**src/rtl/mult_pkg.sv**
```systemverilog
// Shared widths and types for the multiplier digit path.
// Used by mult_digit_collector and its lane decoder.
package mult_pkg;

    localparam int DIGIT_W = 2;
    localparam int LANES   = 8;
    localparam int WORD_W  = 16;
    localparam int LANE_W  = 3;

    typedef logic [DIGIT_W-1:0] digit_t;
    typedef logic [LANE_W-1:0]  lane_t;

    localparam lane_t LAST_LANE = lane_t'(LANES - 1);

endpackage

```
**src/rtl/mult_digit_collector_dec3to8.sv**
```systemverilog
// Lane index to one-hot lane write enables.
// Inverse of the 8:1 digit select on the sending side.
module dec3to8
    import mult_pkg::*;
(
    input  logic [LANE_W-1:0] sel_i,
    output logic [LANES-1:0]  onehot_o
);

    // Exactly one enable per lane index
    always_comb begin
        onehot_o        = '0;
        onehot_o[sel_i] = 1'b1;
    end

endmodule

```
**src/rtl/mult_digit_collector.sv**
```systemverilog
// Serial-to-parallel collector: eight 2-bit digits, LSB first, into a 16-bit word.
// Optional trailing even-parity beat: define MULT_DIGIT_PARITY_EN.
module mult_digit_collector
    import mult_pkg::*;
(
    input  logic               Clk,
    input  logic               Reset,
    input  logic               InValid,
    input  logic               InStart,
    input  logic [DIGIT_W-1:0] InDigit,
    output logic               InReady,
    output logic [LANE_W-1:0]  Lane,
    output logic [WORD_W-1:0]  Word,
    output logic               WordValid,
    input  logic               WordReady,
    output logic               FrameErr,
    output logic               ParityErr
);

    lane_t             lane_q, lane_d, wr_lane;
    logic [WORD_W-1:0] acc_q, acc_d;
    logic [WORD_W-1:0] word_q, word_d;
    logic              wvalid_q, wvalid_d;
    logic              ferr_q, ferr_d;
    logic [LANES-1:0]  lane_we;
    logic              accept, data_beat, last_pend, done;

`ifdef MULT_DIGIT_PARITY_EN
    logic par_q, par_d;
    logic perr_q, perr_d;
    logic par_ok;

    // The parity beat is the one that can stall
    assign last_pend = par_q;
    assign data_beat = accept && (InStart || !par_q);
`else
    assign last_pend = (lane_q == LAST_LANE);
    assign data_beat = accept;
`endif

    assign InReady = !(last_pend && wvalid_q && !WordReady);
    assign accept  = InValid && InReady;
    assign wr_lane = InStart ? lane_t'(0) : lane_q;

    dec3to8 u_dec (
        .sel_i    (wr_lane),
        .onehot_o (lane_we)
    );

    // Next-state: digit write, lane advance, completion and error pulses
    always_comb begin
        acc_d    = acc_q;
        lane_d   = lane_q;
        word_d   = word_q;
        wvalid_d = wvalid_q && !WordReady;
        ferr_d   = 1'b0;
        done     = 1'b0;
`ifdef MULT_DIGIT_PARITY_EN
        par_d  = par_q;
        perr_d = 1'b0;
        par_ok = 1'b0;
`endif
        if (data_beat) begin
            for (int k = 0; k < LANES; k++) begin
                if (lane_we[k]) begin
                    acc_d[k*DIGIT_W +: DIGIT_W] = InDigit;
                end
            end
            lane_d = wr_lane + lane_t'(1);
`ifdef MULT_DIGIT_PARITY_EN
            ferr_d = InStart && ((lane_q != lane_t'(0)) || par_q);
            par_d  = (wr_lane == LAST_LANE);
`else
            ferr_d = InStart && (lane_q != lane_t'(0));
            done   = (wr_lane == LAST_LANE);
`endif
        end
`ifdef MULT_DIGIT_PARITY_EN
        else if (accept) begin
            par_ok = ((^acc_q) == InDigit[0]);
            par_d  = 1'b0;
            done   = par_ok;
            perr_d = !par_ok;
        end
`endif
        if (done) begin
            word_d   = acc_d;
            wvalid_d = 1'b1;
        end
    end

    // State registers with synchronous reset
    always_ff @(posedge Clk) begin
        if (Reset) begin
            lane_q   <= '0;
            acc_q    <= '0;
            word_q   <= '0;
            wvalid_q <= 1'b0;
            ferr_q   <= 1'b0;
        end else begin
            lane_q   <= lane_d;
            acc_q    <= acc_d;
            word_q   <= word_d;
            wvalid_q <= wvalid_d;
            ferr_q   <= ferr_d;
        end
    end

`ifdef MULT_DIGIT_PARITY_EN
    // Parity-phase flag and error pulse
    always_ff @(posedge Clk) begin
        if (Reset) begin
            par_q  <= 1'b0;
            perr_q <= 1'b0;
        end else begin
            par_q  <= par_d;
            perr_q <= perr_d;
        end
    end

    assign ParityErr = perr_q;
`else
    assign ParityErr = 1'b0;
`endif

    assign Lane      = lane_q;
    assign Word      = word_q;
    assign WordValid = wvalid_q;
    assign FrameErr  = ferr_q;

endmodule

```
**config.mk**
```make
export PLATFORM = asap7
export DESIGN_NAME = mult_digit_collector
export DESIGN_NICKNAME = d
export VERILOG_FILES = /design/src/rtl/mult_pkg.sv /design/src/rtl/mult_digit_collector_dec3to8.sv /design/src/rtl/mult_digit_collector.sv
export SDC_FILE = /design/constraint.sdc
export NUM_CORES = 1
export LEC_CHECK = 0
export BUFFER_PORTS_ARGS = -buffer_cell BUFx2_ASAP7_75t_R
export CORE_MARGIN = 1
export CORE_UTILIZATION = 60
export CORNER = BC
export CTS_CLUSTER_DIAMETER = 15
export DETAILED_ROUTE_END_ITERATION = 10
export HOLD_SLACK_MARGIN = 6.0
export PLACE_DENSITY = 0.85
export REMOVE_ABC_BUFFERS = 1
export SYNTH_ARGS = -nofsm -noshare
export SYNTH_HDL_FRONTEND = slang
export SYNTH_SLANG_ARGS = --single-unit
```
**constraint.sdc**
```tcl
# times in ps, capacitances in fF
create_clock -name Clk -period 316 [get_ports Clk]
set_input_delay 0 -clock Clk [delete_from_list [all_inputs] [get_ports Clk]]
set_output_delay 0 -clock Clk [all_outputs]
set_load 1 [all_outputs]
```
* Yosys cells after proc, flatten, opt, wreduce, memory -nomap -nowiden
Cells that the tools add are included.
Operators by class: magnitude comparators 2, reduce and logical (&&, ||, !) cells 10, multiplexer cells 14, bitwise operators 1, equality and inequality tests 2, $add $sub $neg 1
Operators by type and width (count):
- 2-to-1 mux 16 bit | 1
- 2-to-1 mux 2 bit | 8
- == test 3 bit (second input constant) | 2
- logical AND 1 bit | 6
- < comparator 3 x 4 -> 1 bit (second input constant) | 1
- adder 3 x 1 -> 3 bit (second input constant) | 1
- demux 1 bit (select 3 bit) | 1
- greater-or-equal comparator 3 x 1 -> 1 bit (second input constant) | 1
- 2-to-1 mux 1 bit | 3
- 2-to-1 mux 3 bit | 1
- nonzero test 3 bit | 1
- logical NOT 1 bit | 2
- OR reduction 2 bit | 1
- NOT 1 bit | 1
Storage, ports and cells: input port bits 7, register bits after elaboration 37, word-level logic and storage cells 35, output and inout port bits 23

* Longest topological paths before layout
Gate-level depths: netlist of run 1.
word-level depth 7, mapped depth 6, mapped depth without buffers 4

* Cells and area by module
From an unflattened synthesis of run 1, not the netlist that was laid out.
Unflattened totals: cell total of the unflattened synthesis 238, area total of the unflattened synthesis 29.831 um2
Modules (own cells, without submodules):
- mult_digit_collector | area an instance 28.693 um2, sequential area each 10.789 um2, cells an instance 226, times used 1
- dec3to8 | area an instance 1.137 um2, sequential area each 0.000 um2, cells an instance 12, times used 1

* Least setup slack after synthesis of run 1
OpenSTA, ideal clock, no wires.
kind register to register, from reg lane_q[0], in the netlist Lane[0], to reg word_q[4], in the netlist Word[4], setup time 14.7 ps, stages on the path, launching flop included 6, data arrival time 154.5 ps, data required time 301.3 ps, buffers on the path 1, path slack 146.8 ps, period minus slack after synthesis 169.2 ps, cell sequence DFFHQNx1 -> OR3x1 -> OR4x2 -> BUFx6f -> AO21x1 -> AOI21x1
Between the ends: longest elaborated chain between the ends 7, elaborated cells between the ends (all ways) 15, classes of those cells 2 x order compare; 2 x eq/ne; 6 x mux; 5 x reduce/logical
Ends and longest elaborated chain:
- start: declaration | RTL line mult_digit_collector.sv:20 | lane_t lane_q, lane_d, wr_lane;
- start signal: assignment | RTL line mult_digit_collector.sv:101 | lane_q <= lane_d;
- 2-to-1 mux 3 bit | RTL line mult_digit_collector.sv:43 | assign wr_lane = InStart ? lane_t'(0) : lane_q;
- < comparator 3 x 4 -> 1 bit (not written as such) / greater-or-equal comparator 3 x 1 -> 1 bit (equally long branches) | RTL line mult_digit_collector_dec3to8.sv:13 | onehot_o[sel_i] = 1'b1;
- logical AND 1 bit (not written as such) | RTL line mult_digit_collector_dec3to8.sv:13
- 2-to-1 mux 1 bit (not written as such) | RTL line mult_digit_collector_dec3to8.sv:13
- demux 1 bit (select 3 bit) | RTL line mult_digit_collector_dec3to8.sv:13
- 2-to-1 mux 2 bit | RTL line mult_digit_collector.sv:65 | if (lane_we[k]) begin
- 2-to-1 mux 16 bit | RTL line mult_digit_collector.sv:63 | if (data_beat) begin
- end signal: assignment | RTL line mult_digit_collector.sv:103 | word_q <= word_d;
- end: declaration | RTL line mult_digit_collector.sv:22 | logic [WORD_W-1:0] word_q, word_d;
Parallel ways exist; a longest one is shown, timed or not. A chain may end at the register's enable or synchronous reset.

* Worst setup path in the final report of run 1
from reg lane_q[1], in the netlist Lane[1], to reg word_q[14], in the netlist Word[14]
The elaborated chain is that of the path after synthesis.

==> flow_summary.yaml, run 1 <==
status:
  outcome: "finished, final reports clean"
clock_tree:
  cts_buffers: 5
  cts_tree: "built"
  htreeDepth: 2
  cts_resized: 0
  clkTransAtPathRegs_ps: 25
  cts.sinks: 35
  cts_buffer_depth: 2
  clock_latency_ps: 38
  root_buffer: "BUFx2"
power_and_ir_drop:
  irDropWorstVdd_uv: 3680
  power.leakage_nw: 17.1
  power.density_mw_per_mm2: 11300
timing:
  fin_crit_sh: 0.726
  setup_tns_ps: 0
  tightest_slew_ps: 142
  skew_ps: 3.31
  slew_violations: 0
  setup_ws_ps: 86.6
  hold_violations: 0
  fmaxAchievable_mhz: 4360
  rsz0062_at_grt: "false"
  setup_viol: 0
  slew_headroom: 0.555
  period_needed_ps: 229
finish:
  fin_cells: 264
  post-route-util: 0.750
  layout-drive-gt1-share: 0.395
  final_nets: 226
  syn_to_final_growth_pct: 17.9
  multi_input_area_um2: 10.4
  n_antenna_cell: 0
  design_area_um2: 27.4
  seq_area_um2: 10.2
  nFillCells: 183
synth:
  synth_cells: 180
  async_flop_share: 0
  yosysTopAreaCellShare: 0.439
  yosys.area.top_type: "DFFHQNx1"
  syn_area_per_cell_um2: 0.129
  synth_seq_cells: 35
  synth_seq_area_share: 0.439
  synth_ff_type: "DFFHQNx1"
  synth.distinct_cells: 25
  synthesis.area_um2: 23.3
  yosys-top-cells-area: "DFFHQNx1, OA21x2, OA211x2"
  ys_warn_count: 1
placed_design:
  io_buffers: 28
  dpl_cell_area_um2: 25.4
  dp_hpwl_um: 286
  pre_cts_slack_ps: 95.4
  place_inst: 239
  place.gp.congestion: 0.497
floorplanning:
  core_um2: 36.6
  die_area_um2: 67.7
  chipWidth_um: 8.23
  die_h_um: 8.23
  num_rows: 22
  pin_count: 30
  start_util: 0.636
drt:
  wl_per_cell_um: 1.51
  drtAntennaViolNets: 0
  drt_iter0_markers: 16
  first_pass_iters: 2
  via_per_inst: 6.50
  vias: 1715
  wl_um: 398
  drc: 0
global_route:
  grt_max_degree: 20
  grt_use_total: 0.0797
  overflow: 0
  first_global_vias: 1622
  grt_pass1_wl_um: 697
critical_path:
  crit_fanout: 19
  critical_path.startpoint_type: "flop"
  crit_type: "reg2reg"
  crit_required_ps: 347
  endpoint_kind: "flop"
  cp.arrival_ps: 260
flow_run:
  maxCapViolCount: 0
hold_path:
  min_path_type: "in2reg"
==> per-stage QoR <==
stage          hold WS (ps)  power (mW)
4_1_cts                7.28       0.310
6_report               8.64       0.309
3_3_place_gp           24.0       0.202
3_5_place_dp           24.3       0.203
5_1_grt                7.78       0.316
2_1_floorplan         -5.27       0.194
==> cells in the mapped netlist (2+ instances only) <==
| cell type | count |
|---|---|
| DFFHQNx1 | 35 |
| INVx1 | 29 |
| OA21x2 | 17 |
| AO21x1 | 13 |
| NAND2x1 | 13 |
| OA211x2 | 11 |
| AOI21x1 | 10 |
| NOR2x1 | 9 |
| BUFx2 | 8 |
| AND5x1 | 6 |
| OR5x1 | 6 |
| BUFx6f | 3 |
| OR3x1 | 3 |
| AND3x1 | 2 |
| AND4x1 | 2 |
| BUFx3 | 2 |
| INVx2 | 2 |
| OAI21x1 | 2 |
==> metal layers <==
layer	wire length (µm)	GRT usage	share of wire
M7	0	0	0
M2	140	0.166	0.35
M5	19	0.0322	0.048
M6	0	0	0
M4	39	0.0313	0.098
M3	199	0.161	0.50
==> report_power, final <==
group	internal, mW	total (mW)	switching [mW]	leakage (nW)
Sequential	0.169	0.173	0.00394	5.75
Clock	0.0520	0.109	0.0573	0.582
Combinational	0.0117	0.0270	0.0153	10.8
Total	0.232	0.309	0.0765	17.1
==> placed cells by master, fill, tap and decap left out <==
| cell | instances |
|---|---|
| BUFx2 | 50 |
| DFFHQNx1 | 35 |
| INVx1 | 29 |
| OA21x2 | 17 |
| NAND2x1 | 13 |
| AO21x1 | 13 |
| OA211x2 | 11 |
| AOI21x1 | 10 |
| NOR2x1 | 9 |
| OR5x1 | 6 |
| AND5x1 | 6 |
| OR3x1 | 3 |
| INVx2 | 2 |
| INVx3 | 2 |
| AND4x1 | 2 |
| OAI21x1 | 2 |
| AND3x1 | 2 |
| NAND3x2 | 1 |
| OR2x2 | 1 |
| NOR3x1 | 1 |
| OR4x2 | 1 |
| AOI211x1 | 1 |
| TIELOx1 | 1 |
| BUFx4f | 1 |
| BUFx12 | 1 |
==> final timing paths <==
check / startpoint / to / slack [ps] / depth (start not counted)
max reg2reg: Lane[1]$_SDFFE_PP0P_ / Word[14]$_SDFFE_PP0P_ / 87 / 6
min reg2reg: acc_q[1]$_SDFF_PP0_ / Word[1]$_SDFFE_PP0P_ / 38 / 1
max: Lane[1]$_SDFFE_PP0P_ / Word[14]$_SDFFE_PP0P_ / 87 / 6
min: WordReady / WordValid$_SDFF_PP0_ / 9 / 5
==> state kept, by name, indices dropped and copies added (netlist names) <==
register   count
FrameErr       1
Word          16
WordValid      1
acc_q         14
Lane           3
==> critical path, cell delays in order, from the launching register on <==
cell	delay (ps)
DFFHQNx1	68
NOR3x1	17
AND4x1	74
NAND2x1	11
BUFx2	19
AOI21x1	7
BUFx2	15
==> what timing repair did <==
action / 4_1_cts / 5_1_grt
hold buffers: 17 / 0
hold endpoints to repair: 24 / 0
setup buffers: 0 / 0
==> logic make-up (layout without fill, tap and decap cells) <==
logic type | after synthesis | after routing | share of synthesized area
other | 1 | 1 | 0.00188
and+or+nand+nor | 45 | 45 | 0.199
AOI/OAI and AO/OA | 54 | 54 | 0.246
DFF | 35 | 35 | 0.439
buffers and inverters | 45 | 85 | 0.114
==> layout make-up <==
cell class | count | area share
multi-input cells | 99 | 0.378
flip-flops and latches | 35 | 0.372
repair buffers | 45 | 0.120
inverters | 32 | 0.0532
well taps | 44 | 0.0468
clock buffers | 7 | 0.0261
clock inverters | 1 | 0.00266
tie cells | 1 | 0.00160
No activity file was read; power rests on OpenSTA's default activity.
==> run 2: changes to the inputs <==
--- a/config.mk
+++ b/config.mk
@@ -5,14 +5,15 @@
 export SDC_FILE = /design/constraint.sdc
 export NUM_CORES = 1
 export LEC_CHECK = 0
+export ABC_AREA = 1
 export BUFFER_PORTS_ARGS = -buffer_cell BUFx2_ASAP7_75t_R
 export CORE_MARGIN = 1
-export CORE_UTILIZATION = 60
+export CORE_UTILIZATION = 51
 export CORNER = BC
 export CTS_CLUSTER_DIAMETER = 15
 export DETAILED_ROUTE_END_ITERATION = 10
 export HOLD_SLACK_MARGIN = 6.0
-export PLACE_DENSITY = 0.85
+export PLACE_DENSITY = 0.77
 export REMOVE_ABC_BUFFERS = 1
 export SYNTH_ARGS = -nofsm -noshare
 export SYNTH_HDL_FRONTEND = slang
==> constraint.sdc (replaced) <==
# times in ps, capacitances in fF
create_clock -name Clk -period 200 [get_ports Clk]
set_input_delay 0 -clock Clk [delete_from_list [all_inputs] [get_ports Clk]]
set_output_delay 0 -clock Clk [all_outputs]
set_load 1 [all_outputs]
==> flow_summary.yaml, run 2 <==
power_and_ir_drop:
  p_int_mw: 0.372
  combPwrFrac: 0.128
  power.density_mw_per_mm2: 15900
  switchingPower_mw: 0.135
  power.leakage_nw: 19.5
  swShare: 0.267
  clkPwrFrac: 0.340
  irDropWorstVdd_uv: 3410
  seqPwrFrac: 0.533
status:
  outcome: "finished, final reports clean"
critical_path:
  endpoint_kind: "flop"
  crit_type: "reg2reg"
  crit_fanout: 20
  critical_path.startpoint_type: "flop"
  cp.arrival_ps: 221
  crit_required_ps: 227
synth:
  async_flop_share: 0
  ys_warn_count: 1
  syn_area_per_cell_um2: 0.130
  yosys.area.top_type: "DFFHQNx1"
  ys_top_cells_by_count: "DFFHQNx1, OAI21x1, INVx1, NAND2x1, NOR2x1"
  synth_seq_area_share: 0.379
  synth_cells: 207
  synth_seq_cells: 35
  yosys-top-cells-area: "DFFHQNx1, OAI21x1, NAND2x1"
  synthesis.area_um2: 26.9
  yosys.cell_count.top_type: "DFFHQNx1"
  synth.distinct_cells: 23
  synth_ff_type: "DFFHQNx1"
  yosysTopAreaCellShare: 0.379
global_route:
  busiest_layer: "M3"
  grt_max_degree: 21
  overflow: 0
  grt_pass1_wl_um: 750
  grt_use_total: 0.0677
  grt_use_m4: 0.0274
  m3_usage: 0.139
  use_m2: 0.136
  first_global_vias: 1737
drt:
  first_pass_iters: 2
  drc: 0
  via_per_inst: 5.65
  drtAntennaViolNets: 0
  vias: 1730
  wl_um: 425
  wl_per_cell_um: 1.39
  drt_iter0_markers: 43
placed_design:
  io_buffers: 28
  place.gp.congestion: 0.506
  pre_cts_slack_ps: 17.6
  dpl_cell_area_um2: 30.1
  dp_hpwl_um: 317
  place_inst: 284
finish:
  nFillCells: 272
  syn_to_final_growth_pct: 18.6
  fin_cells: 306
  largest_reg_flops: 16
  final_common_cell: "BUFx2"
  multi_input_area_um2: 13.9
  design_area_um2: 31.9
  final_cell_mix: "BUFx2, DFFHQNx1, OAI21x1"
  layout-drive-gt1-share: 0.276
  post-route-util: 0.628
  seq_area_um2: 10.2
  final_nets: 260
  n_antenna_cell: 0
timing:
  slew_violations: 0
  setup_viol: 0
  fmaxAchievable_mhz: 5150
  setup_ws_ps: 5.88
  setup_tns_ps: 0
  hold_violations: 0
  fin_crit_sh: 0.971
  skew_ps: 3.21
  slew_headroom: 0.767
  period_needed_ps: 194
  tightest_slew_ps: 74.6
  rsz0062_at_grt: "false"
clock_tree:
  postCtsSetupBuffers: 0
  cts_buffers: 5
  htreeDepth: 2
  cts_resized: 0
  cts.sinks: 35
  cts_tree: "built"
  root_buffer: "BUFx2"
  clkTransAtPathRegs_ps: 25
  cts_buffer_depth: 2
  clock_latency_ps: 38
floorplanning:
  die_h_um: 9.26
  num_rows: 26
  pin_count: 30
  chipWidth_um: 9.26
  die_area_um2: 85.8
  core_um2: 50.8
  start_util: 0.530
flow_run:
  maxCapViolCount: 0
hold_path:
  min_path_type: "in2reg"
-- run 2: cell count changes after synthesis, sizes merged, moves of 3 or more --
cell	before	now
OA21	17	3
AOI21	10	19
NOR2	9	22
OA211	11	1
OR5	6	0
OR3	3	0
AO21	13	4
AND5	6	0
OAI21	2	30
NAND2	13	27
NAND3	1	14
-- run 2: power by group through the flow --
| stage | sequential, mW | combinational (mW) | clock, mW |
|---|---|---|---|
| after CTS | 0.270 | 0.0649 | 0.175 |
| after floorplan | 0.283 | 0.0388 | 0 |
| after global routing | 0.270 | 0.0680 | 0.182 |
| after global placement | 0.281 | 0.0594 | 0 |
| final | 0.270 | 0.0648 | 0.172 |
| after detailed placement | 0.281 | 0.0596 | 0 |
-- run 2: worst paths after layout --
kind	from	endpoint	slack [ps]	cells after the start
max	Lane[2]$_SDFFE_PP0P_	Word[15]$_SDFFE_PP0P_	6	7
min reg2reg	Word[11]$_SDFFE_PP0P_	Word[11]$_SDFFE_PP0P_	46	3
min	Reset	Lane[2]$_SDFFE_PP0P_	9	4
max reg2reg	Lane[2]$_SDFFE_PP0P_	Word[15]$_SDFFE_PP0P_	6	7
-- run 2: area by class of cell --
type	count	area share
clock inverters	1	0.00228
well taps	52	0.0475
multi-input cells	127	0.434
repair buffers	52	0.127
flip-flops and latches	35	0.320
clock buffers	7	0.0224
inverters	31	0.0457
tie cells	1	0.00137
-- run 2: what timing repair did --
action | in CTS | in global routing
endpoints found under the setup margin | 0 | 0
endpoints found under the hold margin | 27 | 0
hold buffers | 14 | 0
-- run 2: metal layers --
layer | share of wire | routed length (µm) | vias to the layer above
M1 | - | - | 746
M2 | 0.37 | 156 | 904
M3 | 0.51 | 215 | 59
M4 | 0.075 | 32 | 21
M5 | 0.049 | 21 | 0
M6 | 0 | 0 | 0
M7 | 0 | 0 | -
-- run 2: cell families (layout without fill, tap and decap cells) --
kind of cell	after synthesis	in the layout	synth area share
AOI/OAI and AO/OA	57	57	0.241
other	1	1	0.00163
buffers and inverters	44	91	0.105
DFF	35	35	0.379
and+or+nand+nor	70	70	0.274
-- run 2: metrics by stage --
| step | hold WS [ps] | total power, mW |
|---|---|---|
| 4_1_cts | 8.59 | 0.509 |
| 5_1_grt | 9.08 | 0.520 |
| 3_5_place_dp | 20.3 | 0.340 |
| 3_3_place_gp | 20.2 | 0.340 |
| 6_report | 9.33 | 0.507 |
| 2_1_floorplan | -5.27 | 0.322 |
-- run 2: worst max-delay path: stages, from the launching register on --
cell	delay, ps
DFFHQNx1	57
BUFx3	24
OR4x1	31
NOR2x2	12
BUFx6f	24
NAND2x1	8
BUFx2	15
AOI21x1	7
==> run 3: changes to the inputs <==
--- a/config.mk
+++ b/config.mk
@@ -8,13 +8,11 @@
 export ABC_AREA = 1
 export BUFFER_PORTS_ARGS = -buffer_cell BUFx2_ASAP7_75t_R
 export CORE_MARGIN = 1
-export CORE_UTILIZATION = 51
+export CORE_UTILIZATION = 26
 export CORNER = BC
 export CTS_CLUSTER_DIAMETER = 15
 export DETAILED_ROUTE_END_ITERATION = 10
 export HOLD_SLACK_MARGIN = 6.0
-export PLACE_DENSITY = 0.77
-export REMOVE_ABC_BUFFERS = 1
 export SYNTH_ARGS = -nofsm -noshare
 export SYNTH_HDL_FRONTEND = slang
 export SYNTH_SLANG_ARGS = --single-unit
==> flow_summary.yaml, run 3 (synthesis results as in run 2) <==
status:
  outcome: "finished, final reports clean"
hold_path:
  min_path_type: "in2reg"
timing:
  rsz0062_at_grt: "false"
  period_needed_ps: 187
  fmaxAchievable_mhz: 5340
  hold_violations: 0
  skew_ps: 2.98
  setup_tns_ps: 0
  fin_crit_sh: 0.937
  slew_violations: 0
  setup_viol: 0
  tightest_slew_ps: 82.9
  slew_headroom: 0.741
critical_path:
  crit_required_ps: 231
  endpoint_kind: "flop"
  cp.arrival_ps: 219
  crit_fanout: 10
  crit_type: "reg2reg"
  critical_path.startpoint_type: "flop"
finish:
  syn_to_final_growth_pct: 21.7
  multi_input_area_um2: 13.9
  final_nets: 262
  final_common_cell: "BUFx2"
  final_cell_mix: "BUFx2, DFFHQNx1, OAI21x1"
  nFillCells: 509
  n_antenna_cell: 0
  layout-drive-gt1-share: 0.278
  post-route-util: 0.325
  fin_cells: 329
  largest_reg_flops: 16
  seq_area_um2: 10.2
placed_design:
  place.gp.congestion: 0.542
  dp_hpwl_um: 352
  io_buffers: 28
  place_inst: 306
global_route:
  first_global_vias: 1750
  overflow: 0
  grt_use_total: 0.0415
  grt_pass1_wl_um: 798
  grt_max_degree: 20
clock_tree:
  clock_latency_ps: 38
  clkTransAtPathRegs_ps: 25
  cts.sinks: 35
  root_buffer: "BUFx2"
  htreeDepth: 2
  cts_buffers: 5
  cts_tree: "built"
  cts_buffer_depth: 2
power_and_ir_drop:
  power_mw: 0.503
  power.leakage_nw: 19.8
  irDropWorstVdd_uv: 3940
  power.density_mw_per_mm2: 15400
drt:
  wl_per_cell_um: 1.44
  first_pass_iters: 6
  drc: 0
  via_per_inst: 5.42
  vias: 1783
  m2_length_um: 202
  m4_length_um: 37
  wl_m3_um: 222
  drtAntennaViolNets: 0
  top_layer: "M5"
  drt_iter0_markers: 57
  wl_um: 474
floorplanning:
  die_area_um2: 148
  die_h_um: 12.2
  start_util: 0.267
  chipWidth_um: 12.2
  core_um2: 101
  pin_count: 30
  num_rows: 37
flow_run:
  maxCapViolCount: 0
synth:
  synth.net_count: 214
[run 3: cell count changes in the layout (fill, tap and decap cells not counted)]
cell	before	now
BUFx6f	2	4
BUFx3	8	6
BUFx2	47	49
INVx3	2	1
[run 3: final timing paths]
check | slack [ps] | end | from | cells past startpoint
hold / removal | 9 | Word[8]$_SDFFE_PP0P_ | InValid | 5
hold reg to reg | 47 | Word[2]$_SDFFE_PP0P_ | Word[2]$_SDFFE_PP0P_ | 3
setup / recovery | 13 | Word[15]$_SDFFE_PP0P_ | Lane[2]$_SDFFE_PP0P_ | 8
setup reg to reg | 13 | Word[15]$_SDFFE_PP0P_ | Lane[2]$_SDFFE_PP0P_ | 8
[run 3: worst max-delay path: stages (launching register included)]
cell and delay (ps):
DFFHQNx1 56, INVx5 18, NAND2x1 10, OAI21x1 16, NOR2x2 24, INVx1 18, NAND2x1 9, AOI21x1 9
BUFx2 16
[run 3: power by group]
group	internal, mW	total, mW	switching [mW]
combinational	0.0222	0.0638	0.0416
clock	0.0794	0.169	0.0892
sequential	0.267	0.271	0.00385
total	0.369	0.503	0.135
[run 3: cell type report]
class	instances	share of cell area
tap	74	0.0659
inverter	31	0.0445
multi-input combinational	127	0.423
clock buffer	7	0.0218
tie	1	0.00134
timing repair buffer	54	0.132
sequential	35	0.312
[run 3: stage by stage]
stage	instance area, µm²	worst slack [ps]	hold slack, ps
after floorplan	26.9	20.2	3.15
after global placement	30.9	19.9	20.9
after detailed placement	30.9	19.5	20.7
after CTS	32.7	13.8	8.93
after global routing	32.7	6.02	10.0
final	32.7	12.7	8.99
[run 3: metal layers]
metal,vias up,GRT usage
M4,21,0.0171
M1,749,-
M7,-,0
M6,0,0
M2,930,0.0970
M3,83,0.0786
M5,0,0.0111
[run 3: what timing repair did]
action	4_1_cts	5_1_grt
hold buffers	16	0
setup buffers	0	0
gates resized for setup	0	0
endpoints found under the hold margin	28	0
